`src/rtl/mem_pkg.sv`:
```
// rtl/mem_pkg.sv - shared constants for the memory responder
//
// Purpose: default geometry and FSM state encoding shared by the memory
// responder, its bus interface and its RAM.
// Ports: none (package).
package mem_pkg;

    localparam int ADDR_WIDTH_DEF = 6;
    localparam int DATA_WIDTH_DEF = 16;

    localparam logic [0:0] ST_LOAD = 1'b0;
    localparam logic [0:0] ST_RUN  = 1'b1;

endpackage

```
`src/rtl/mem_responder_if.sv`:
```
// rtl/mem_responder_if.sv - CPU memory port and loader stream bundle
//
// Purpose: groups the CPU memory port, the valid/ready loader stream and the
// status outputs of the memory responder.
// Modports:
//   master - host/CPU side: drives mem_we/mem_addr/mem_data, load_valid/
//            load_data/load_last/load_start; observes mem_in, load_ready,
//            load_count, cpu_en.
//   slave  - memory responder side (the mirror image).
interface mem_responder_if
    import mem_pkg::*;
#(
    parameter int ADDR_WIDTH = ADDR_WIDTH_DEF,
    parameter int DATA_WIDTH = DATA_WIDTH_DEF
);

    logic                  mem_we;
    logic [ADDR_WIDTH-1:0] mem_addr;
    logic [DATA_WIDTH-1:0] mem_data;
    logic [DATA_WIDTH-1:0] mem_in;
    logic                  load_valid;
    logic                  load_ready;
    logic [DATA_WIDTH-1:0] load_data;
    logic                  load_last;
    logic                  load_start;
    logic [ADDR_WIDTH:0]   load_count;
    logic                  cpu_en;

    modport master (
        output mem_we, mem_addr, mem_data,
        output load_valid, load_data, load_last, load_start,
        input  mem_in, load_ready, load_count, cpu_en
    );

    modport slave (
        input  mem_we, mem_addr, mem_data,
        input  load_valid, load_data, load_last, load_start,
        output mem_in, load_ready, load_count, cpu_en
    );

endinterface

```
`src/rtl/mem_responder_sp_ram.sv`:
```
// rtl/mem_responder_sp_ram.sv - single-port synchronous RAM
//
// Purpose: 2**ADDR_WIDTH x DATA_WIDTH single-port RAM with synchronous write
// and registered read. The read register only updates when re_i is high so
// the owner can hold its output; it resets to zero, the array does not.
// Configuration: MEM_WRITE_FIRST_EN selects write-first (read of the address
// being written returns the new data); default is read-first (old data).
// Ports:
//   clk, rst        clock, asynchronous active-high reset (read register only)
//   we_i            write enable
//   re_i            read enable (rdata_o holds when low)
//   addr_i          word address
//   wdata_i         write data
//   rdata_o         registered read data
module sp_ram #(
    parameter int ADDR_WIDTH = 6,
    parameter int DATA_WIDTH = 16
) (
    input  logic                  clk,
    input  logic                  rst,
    input  logic                  we_i,
    input  logic                  re_i,
    input  logic [ADDR_WIDTH-1:0] addr_i,
    input  logic [DATA_WIDTH-1:0] wdata_i,
    output logic [DATA_WIDTH-1:0] rdata_o
);

    logic [DATA_WIDTH-1:0] mem_q [0:(2**ADDR_WIDTH)-1];
    logic [DATA_WIDTH-1:0] rdata_q;

    // Array is deliberately outside the reset so a program image survives rst.
    always_ff @(posedge clk) begin
        if (we_i) begin
            mem_q[addr_i] <= wdata_i;
        end
    end

    always_ff @(posedge clk or posedge rst) begin
        if (rst) begin
            rdata_q <= '0;
        end else if (re_i) begin
`ifdef MEM_WRITE_FIRST_EN
            rdata_q <= we_i ? wdata_i : mem_q[addr_i];
`else
            rdata_q <= mem_q[addr_i];
`endif
        end
    end

    assign rdata_o = rdata_q;

endmodule

```
`src/rtl/mem_responder.sv`:
```
// rtl/mem_responder.sv - program/data memory with stream loader and CPU gate
//
// Purpose: 64 x 16 word memory serving the CPU memory port. After reset (or a
// load_start pulse) the block sits in LOAD, filling memory from the loader
// stream with the CPU held off; the final word (load_last, or memory full)
// moves it to RUN where the CPU owns the RAM and cpu_en is high.
// Configuration: MEM_WRITE_FIRST_EN (passed through to sp_ram) makes a CPU
// read of the address being written return the new data.
// Ports:
//   clk, rst   clock, asynchronous active-high reset
//   bus        mem_responder_if.slave: CPU port (mem_we, mem_addr, mem_data,
//              mem_in), loader (load_valid, load_ready, load_data, load_last,
//              load_start, load_count) and cpu_en
module mem_responder
    import mem_pkg::*;
#(
    parameter int ADDR_WIDTH = ADDR_WIDTH_DEF,
    parameter int DATA_WIDTH = DATA_WIDTH_DEF
) (
    input  logic                  clk,
    input  logic                  rst,
    mem_responder_if.slave        bus
);

    logic [0:0]            state_q,      state_d;
    logic [ADDR_WIDTH-1:0] load_ptr_q,   load_ptr_d;
    logic [ADDR_WIDTH:0]   load_count_q, load_count_d;

    logic                  in_load;
    logic                  accept;
    logic                  ptr_full;

    logic                  ram_we;
    logic                  ram_re;
    logic [ADDR_WIDTH-1:0] ram_addr;
    logic [DATA_WIDTH-1:0] ram_wdata;
    logic [DATA_WIDTH-1:0] ram_rdata;

    assign in_load  = (state_q == ST_LOAD);
    assign accept   = in_load && bus.load_valid;
    assign ptr_full = (load_ptr_q == {ADDR_WIDTH{1'b1}});

    always_comb begin
        state_d      = state_q;
        load_ptr_d   = load_ptr_q;
        load_count_d = load_count_q;
        case (state_q)
            ST_LOAD: begin
                if (accept) begin
                    // Pointer wraps to 0 on the last slot; it is reset again
                    // before the next load so the wrap is harmless.
                    load_ptr_d   = load_ptr_q + 1'b1;
                    load_count_d = load_count_q + 1'b1;
                    if (bus.load_last || ptr_full) begin
                        state_d = ST_RUN;
                    end
                end
            end
            ST_RUN: begin
                if (bus.load_start) begin
                    state_d      = ST_LOAD;
                    load_ptr_d   = '0;
                    load_count_d = '0;
                end
            end
            default: begin
                state_d = ST_LOAD;
            end
        endcase
    end

    always_ff @(posedge clk or posedge rst) begin
        if (rst) begin
            state_q      <= ST_LOAD;
            load_ptr_q   <= '0;
            load_count_q <= '0;
        end else begin
            state_q      <= state_d;
            load_ptr_q   <= load_ptr_d;
            load_count_q <= load_count_d;
        end
    end

    // LOAD: the loader owns the RAM and the read register is frozen so mem_in
    // holds. RUN: the CPU owns it, including the load_start cycle, so a CPU
    // write issued alongside load_start still lands.
    assign ram_we    = in_load ? accept         : bus.mem_we;
    assign ram_re    = !in_load;
    assign ram_addr  = in_load ? load_ptr_q     : bus.mem_addr;
    assign ram_wdata = in_load ? bus.load_data  : bus.mem_data;

    sp_ram #(
        .ADDR_WIDTH (ADDR_WIDTH),
        .DATA_WIDTH (DATA_WIDTH)
    ) u_ram (
        .clk     (clk),
        .rst     (rst),
        .we_i    (ram_we),
        .re_i    (ram_re),
        .addr_i  (ram_addr),
        .wdata_i (ram_wdata),
        .rdata_o (ram_rdata)
    );

    assign bus.mem_in     = ram_rdata;
    assign bus.load_ready = in_load;
    assign bus.load_count = load_count_q;
    assign bus.cpu_en     = (state_q == ST_RUN);

endmodule

```
`src/flat_wrapper.sv`:
```
// flat-port wrapper written by rule: the top's interface ports become plain ports
module mem_responder_flat import mem_pkg::*;
#(
    parameter int ADDR_WIDTH = ADDR_WIDTH_DEF,
    parameter int DATA_WIDTH = DATA_WIDTH_DEF
)
  (clk, rst, bus_mem_we, bus_mem_addr, bus_mem_data, bus_load_valid, bus_load_data, bus_load_last, bus_load_start, bus_mem_in, bus_load_ready, bus_load_count, bus_cpu_en);
  mem_responder_if #(.ADDR_WIDTH(ADDR_WIDTH), .DATA_WIDTH(DATA_WIDTH)) bus_i ();
  input  logic clk;
  input  logic rst;
  input wire logic [$bits(bus_i.mem_we)-1:0] bus_mem_we;
  input wire logic [$bits(bus_i.mem_addr)-1:0] bus_mem_addr;
  input wire logic [$bits(bus_i.mem_data)-1:0] bus_mem_data;
  input wire logic [$bits(bus_i.load_valid)-1:0] bus_load_valid;
  input wire logic [$bits(bus_i.load_data)-1:0] bus_load_data;
  input wire logic [$bits(bus_i.load_last)-1:0] bus_load_last;
  input wire logic [$bits(bus_i.load_start)-1:0] bus_load_start;
  output wire logic [$bits(bus_i.mem_in)-1:0] bus_mem_in;
  output wire logic [$bits(bus_i.load_ready)-1:0] bus_load_ready;
  output wire logic [$bits(bus_i.load_count)-1:0] bus_load_count;
  output wire logic [$bits(bus_i.cpu_en)-1:0] bus_cpu_en;
  assign bus_i.mem_we = bus_mem_we;
  assign bus_i.mem_addr = bus_mem_addr;
  assign bus_i.mem_data = bus_mem_data;
  assign bus_i.load_valid = bus_load_valid;
  assign bus_i.load_data = bus_load_data;
  assign bus_i.load_last = bus_load_last;
  assign bus_i.load_start = bus_load_start;
  assign bus_mem_in = bus_i.mem_in;
  assign bus_load_ready = bus_i.load_ready;
  assign bus_load_count = bus_i.load_count;
  assign bus_cpu_en = bus_i.cpu_en;
  mem_responder #(.ADDR_WIDTH(ADDR_WIDTH), .DATA_WIDTH(DATA_WIDTH)) u_core (.clk(clk), .rst(rst), .bus(bus_i));
endmodule
```
`config.mk`:
```
export PLATFORM = ihp-sg13g2
export DESIGN_NAME = mem_responder_flat
export DESIGN_NICKNAME = d
export VERILOG_FILES = /design/src/rtl/mem_pkg.sv /design/src/rtl/mem_responder_if.sv /design/src/rtl/mem_responder_sp_ram.sv /design/src/rtl/mem_responder.sv /design/src/flat_wrapper.sv
export SDC_FILE = /design/constraint.sdc
export NUM_CORES = 1
export LEC_CHECK = 0
export BUFFER_PORTS_ARGS = -buffer_cell sg13g2_buf_4
export CAP_MARGIN = 25
export CORE_ASPECT_RATIO = 1.25
export CORE_MARGIN = 22
export CORE_UTILIZATION = 35
export DETAILED_ROUTE_END_ITERATION = 8
export PLACE_DENSITY_LB_ADDON = 0.12
export SLEW_MARGIN = 40
export SYNTH_ARGS = -nofsm -noshare
export SYNTH_HDL_FRONTEND = slang
export SYNTH_SLANG_ARGS = --single-unit
```
`constraint.sdc`:
```
create_clock -name clk -period 3 [get_ports clk]
set_clock_uncertainty 0.1 [all_clocks]
set_input_delay 0.3 -clock clk [delete_from_list [all_inputs] [get_ports clk]]
set_output_delay 0.3 -clock clk [all_outputs]
set_load 0.02 [all_outputs]
```
# Word level (Yosys, flattened, before mapping)
# Memory sizes are Yosys's and may differ from the RTL's. A register that Yosys moved wholly into a read port is not among the register bits.
# Index checks and enable logic that the tools add are counted.
[totals] ff_bits=14 mem_bits_rw=1024 inputBits=44 out_inout_bits=25 wordCells=28 mem_count=1
[mem_list] name="u_core.u_ram.mem_q" words=64 width=16 rd=1 rd_ports_with_merged_regs=1 wr=1 line="mem_responder_sp_ram.sv:28" text="logic [DATA_WIDTH-1:0] mem_q [0:(2**ADDR_WIDTH)-1];"
[classes] n_addsub=2 n_eq_ne=3 mux=15 bitwise=1 reduce_logical=3
[ops] cell="two-way mux 6 bit" n=3
[ops] cell="two-way mux 16 bit" n=1
[ops] cell="two-way mux 7 bit" n=2
[ops] cell="case mux 7 bit (2 select lines)" n=1
[ops] cell="case mux 6 bit (2 select lines)" n=1
[ops] cell="adder 7 x 1 -> 7 bit, second input constant" n=1
[ops] cell="adder 6 x 1 -> 6 bit, second input constant" n=1
[ops] cell="== test 6 bit, second input constant" n=1
[ops] cell="two-way mux 1 bit" n=6
[ops] cell="inequality test 2 bit, second input constant" n=2
[ops] cell="case mux 1 bit (2 select lines)" n=1
[ops] cell="AND reduction 2 bit" n=1
[ops] cell="logical AND 1 bit" n=1
[ops] cell="logical OR 1 bit" n=1
[ops] cell="NOT 1 bit" n=1

# Longest topological paths before layout
[logic_depth] ltp_word=5 depth_mapped=13 mapped_depth_nobuf=8

# Cells and area by module
# A second synthesis with hierarchy kept.
[unflattened] cells_unflattened=3776 hier_area_um2=93648.4
[modules_own_cells] mod="sp_ram" n_inst=1 cells_per_inst=3672 area_per_inst_um2=91895.7 seq_area_each_um2=50948.4
[modules_own_cells] mod="mem_responder" n_inst=1 cells_per_inst=104 area_per_inst_um2=1752.7 seq_area_each_um2=685.8

# Least setup slack after synthesis
# Ideal clock, no wire load.
[synth_path] path_type="flip-flop to flip-flop" start="reg u_core.state_q, in the netlist u_core.bus.cpu_en" end="reg u_core.u_ram.rdata_q[7], in the netlist u_core.u_ram.rdata_o[7] (read register of u_core.u_ram.mem_q)" setup_time_ns=0.122 arrival_ns=1.403 required_time_ns=2.778 setup_slack_ns=1.375 stages_incl_launch_ff=12 path_buffers=4 period_less_slack_ns=1.625 path_cell_list="dfrbpq_1 buf_16 buf_16 mux2_1 buf_4 buf_16 mux2_1 a22oi_1 nand4_1 a22oi_1 nand4_1 mux2_1"
[synth_between] elab_chain_len=1
[synth_lines] element="start, declared" line="mem_responder.sv:25" text="logic [0:0] state_q, state_d;"
[synth_lines] element="start signal, assigned" line="mem_responder.sv:78" text="state_q <= state_d;"
[synth_lines] element="two-way mux 6 bit" line="mem_responder.sv:89" text="assign ram_addr = in_load ? load_ptr_q : bus.mem_addr;"
[synth_lines] element="end, declared" line="mem_responder_sp_ram.sv:29" text="logic [DATA_WIDTH-1:0] rdata_q;"
# Several ways; a longest one is shown, not always the timed one.
# A chain may end at the register's enable or synchronous reset.

# Worst setup path after layout
[layout_path] start="reg u_core.state_q, in the netlist u_core.bus.cpu_en" end="reg u_core.u_ram.rdata_q[14], in the netlist u_core.u_ram.rdata_o[14] (read register of u_core.u_ram.mem_q)"
# The elaborated chain is that of the path after synthesis.

==> results.py <==
metrics = {
    "cells_and_area": {
        "fin_util_pct": 40.75,
        "final_common_cell": "dfrbpq_1",
        "final_cell_mix": "dfrbpq_1 (1054), tiehi (1024), nor2_1 (714), buf_1 (583), a22oi_1 (532)",
        "area_growth_pct": 15.49,
        "drive_gt1_share_pct": 11.70,
        "final_area_mm2": 0.1040,
        "fin_nets": 6195,
        "nFillCells": 15530,
    },
    "global_route": {
        "grt_pass1_wl_um": 325300,
        "grt_max_degree": 17,
        "first_global_vias": 38640,
        "overflow": 0,
        "grt.total_usage_pct": 9.671,
        "antenna_found_initial": 7,
    },
    "outcome": {
        "violations": "max-fanout violations",
        "outcome": "complete, but fails checks",
    },
    "clock_tree": {
        "h-tree-depth": 5,
        "clk_latency_ns": 0.44,
        "cts_buffer_depth": 4,
        "cts_setup_buffers": 0,
        "path_clk_slew_ns": 0.02,
        "cts-root-buf": "buf_16",
        "cts_tree": "done",
        "clock_sinks": 1054,
        "numCtsBuffers": 181,
    },
    "floorplanning": {
        "die-area_mm2": 0.3041,
        "die_width_um": 497.7,
        "ioPinCount": 69,
        "die_y_um": 611.1,
        "core_area_mm2": 0.2552,
        "start_util_pct": 35.28,
        "tap_cells": 0,
        "rows": 149,
    },
    "critical_path": {
        "cp.arrival_ns": 3.05,
        "worst_setup_path_end_kind": "flop",
        "required_ns": 3.20,
        "worstSetupPathType": "reg2reg",
        "worstPathMaxFanout": 8,
        "critPathLaunchType": "flop",
    },
    "yosys": {
        "synthCells": 4653,
        "yosysWarnings": 1,
        "synth.distinct_cells": 33,
        "syn_area_mm2": 0.09004,
        "avgSynthCellArea_um2": 19.35,
        "ys_seq_area_share_pct": 57.36,
        "yosys_register_bits": 1054,
    },
    "sta": {
        "timing.hold.ws_ns": 0.1750,
        "fin_tns_setup_ns": 0,
        "fmax_ghz": 0.3508,
        "final_max_slew_viol_count": 0,
        "finalHoldViolations": 0,
        "rsz0062_at_grt": "no",
        "tightestPinTransition_ns": 1.159,
        "timing.final.crit_share_pct": 95.03,
        "drv_fanout": 3,
        "slew_headroom_pct": 53.79,
        "setup_viol": 0,
        "min_period_ns": 2.851,
    },
    "routing": {
        "num_vias": 38170,
        "drtAntennaViolNets": 0,
        "drc_errors": 0,
        "drt-total-wl_um": 230700,
        "firstDrtPassIters": 5,
        "drt_iter0_drc": 2137,
        "wl_per_cell_um": 37.47,
        "viasPerCell": 6.200,
    },
    "worst_hold_path": {
        "worstHoldPathType": "in2reg",
    },
    "power_and_ir_drop": {
        "p_per_area_mw_per_mm2": 440.0,
        "totalPowerFinal_uw": 45750,
        "vdd_ir_drop_max_uv": 6727,
        "leakage_uw": 10.06,
    },
    "placement": {
        "dp_hpwl_um": 178400,
        "dpl-instance-area_mm2": 0.09550,
        "port_buffers": 68,
        "routabilityCongestion": 0.4989,
    },
    "job": {
        "cap_violations": 0,
    },
}
critical path: stages (launching register included):
cell      delay (ns)
dfrbpq_1        0.24
buf_1           0.17
buf_1           0.12
nand4_1         0.06
o21ai_1         0.18
buf_8           0.15
buf_2           0.13
buf_2           0.18
a22oi_1         0.13
nand4_1         0.43
a22oi_1         0.48
nand4_1         0.19
mux2_1          0.14
where the power goes:
part	switching, µW	internal, µW
clock network	4560	8980
logic	4280	2430
registers	1460	24000
synth_stat cells:
cell	instances	area share [%]
buf_8	166	4.3
nand2b_2	1	0.016
and3_1	1	0.014
xnor2_1	3	0.048
nand2_2	13	0.16
a22oi_1	532	6.4
nand3_1	29	0.29
nor2b_1	4	0.040
and2_1	30	0.30
buf_1	100	0.81
dfrbpq_1	1054	57
buf_16	39	2.0
nor2_1	714	5.8
buf_2	98	0.99
inv_2	2	0.016
mux2_1	77	1.6
o21ai_1	371	3.7
a21o_1	4	0.056
a221oi_1	1	0.016
buf_4	134	2.2
nand2b_1	6	0.060
and4_1	1	0.016
nand4_1	132	1.6
inv_1	4	0.024
or2_1	1	0.010
nor2b_2	21	0.30
tiehi	1	0.0081
xor2_1	4	0.064
nand3b_1	1	0.014
nor2_2	2	0.024
a21oi_1	438	4.4
a21oi_2	252	4.1
nand2_1	417	3.4
per-layer routing:
metal,part of all wire [%],track usage [%],routed length [µm],up-vias
Metal5,0.31,0.09265,723,-
Metal4,3.0,0.2639,6878,18
Metal3,45,15.75,103900,727
Metal2,52,23.31,119100,18260
Metal1,-,-,-,19170
cell type report:
cell class                      instances  area [µm²]  share of cell area (%)
Antenna cell                            3       16.33                 0.01570
Clock buffer                          185        8392                   8.070
Clock inverter                          1       7.258                0.006979
Inverter                                6       36.29                 0.03490
Multi-Input combinational cell       3055       29120                   28.01
Sequential cell                      1054       51630                   49.65
Tie cell                             1024        7432                   7.147
Timing Repair Buffer                  829        7347                   7.065
cell families (layout without fill, tap and decap cells):
family          after synthesis  in the layout  share of synthesized area (%)
compound gates             1598           1598                          18.70
xor+xnor                      7              7                         0.1129
buf+inv                     543           1021                          10.31
flops                      1054           1054                          57.36
mux                          77             77                          1.552
other cells                   1           1027                       0.008062
simple gates               1373           1373                          11.96
metrics by stage:
stage	setup slack (ns)	cells
global placement	0.1373	5964
global route	0.009656	6154
finish	0.1492	6157
floorplan	1.375	5676
CTS	0.08511	6154
detailed placement	0.1393	5964
state kept, by name, indices dropped and copies added (netlist names):
| signal | cells |
|---|---|
| u_core.bus.load_count | 7 |
| u_core.u_ram.mem_q | 1024 |
| u_core.bus.cpu_en | 1 |
| u_core.u_ram.rdata_o | 16 |
| u_core.load_ptr_q | 6 |
worst paths after layout:
kind	cells past startpoint	start	end	slack, ns
worst max register to register	12	u_core.bus.cpu_en$_DFF_PP0_	u_core.u_ram.rdata_o[14]$_DFFE_PP0P_	0.15
worst max-delay path	12	u_core.bus.cpu_en$_DFF_PP0_	u_core.u_ram.rdata_o[14]$_DFFE_PP0P_	0.15
worst min-delay path	4	bus_load_data[10]	u_core.u_ram.mem_q[45][10]$_DFFE_PP_	0.18
max in group asynchronous	4	rst	u_core.u_ram.rdata_o[8]$_DFFE_PP0P_	1.89
min in group asynchronous	2	rst	u_core.u_ram.rdata_o[13]$_DFFE_PP0P_	0.28
worst min register to register	2	u_core.u_ram.mem_q[48][11]$_DFFE_PP_	u_core.u_ram.mem_q[48][11]$_DFFE_PP_	0.18
what timing repair did:
action | CTS | global route
resized for setup | 0 | 2
endpoints found under the hold margin | 9 | 0
setup endpoints to repair | 0 | 12
hold buffers | 4 | 0
(Power assumes the default switching activity.)
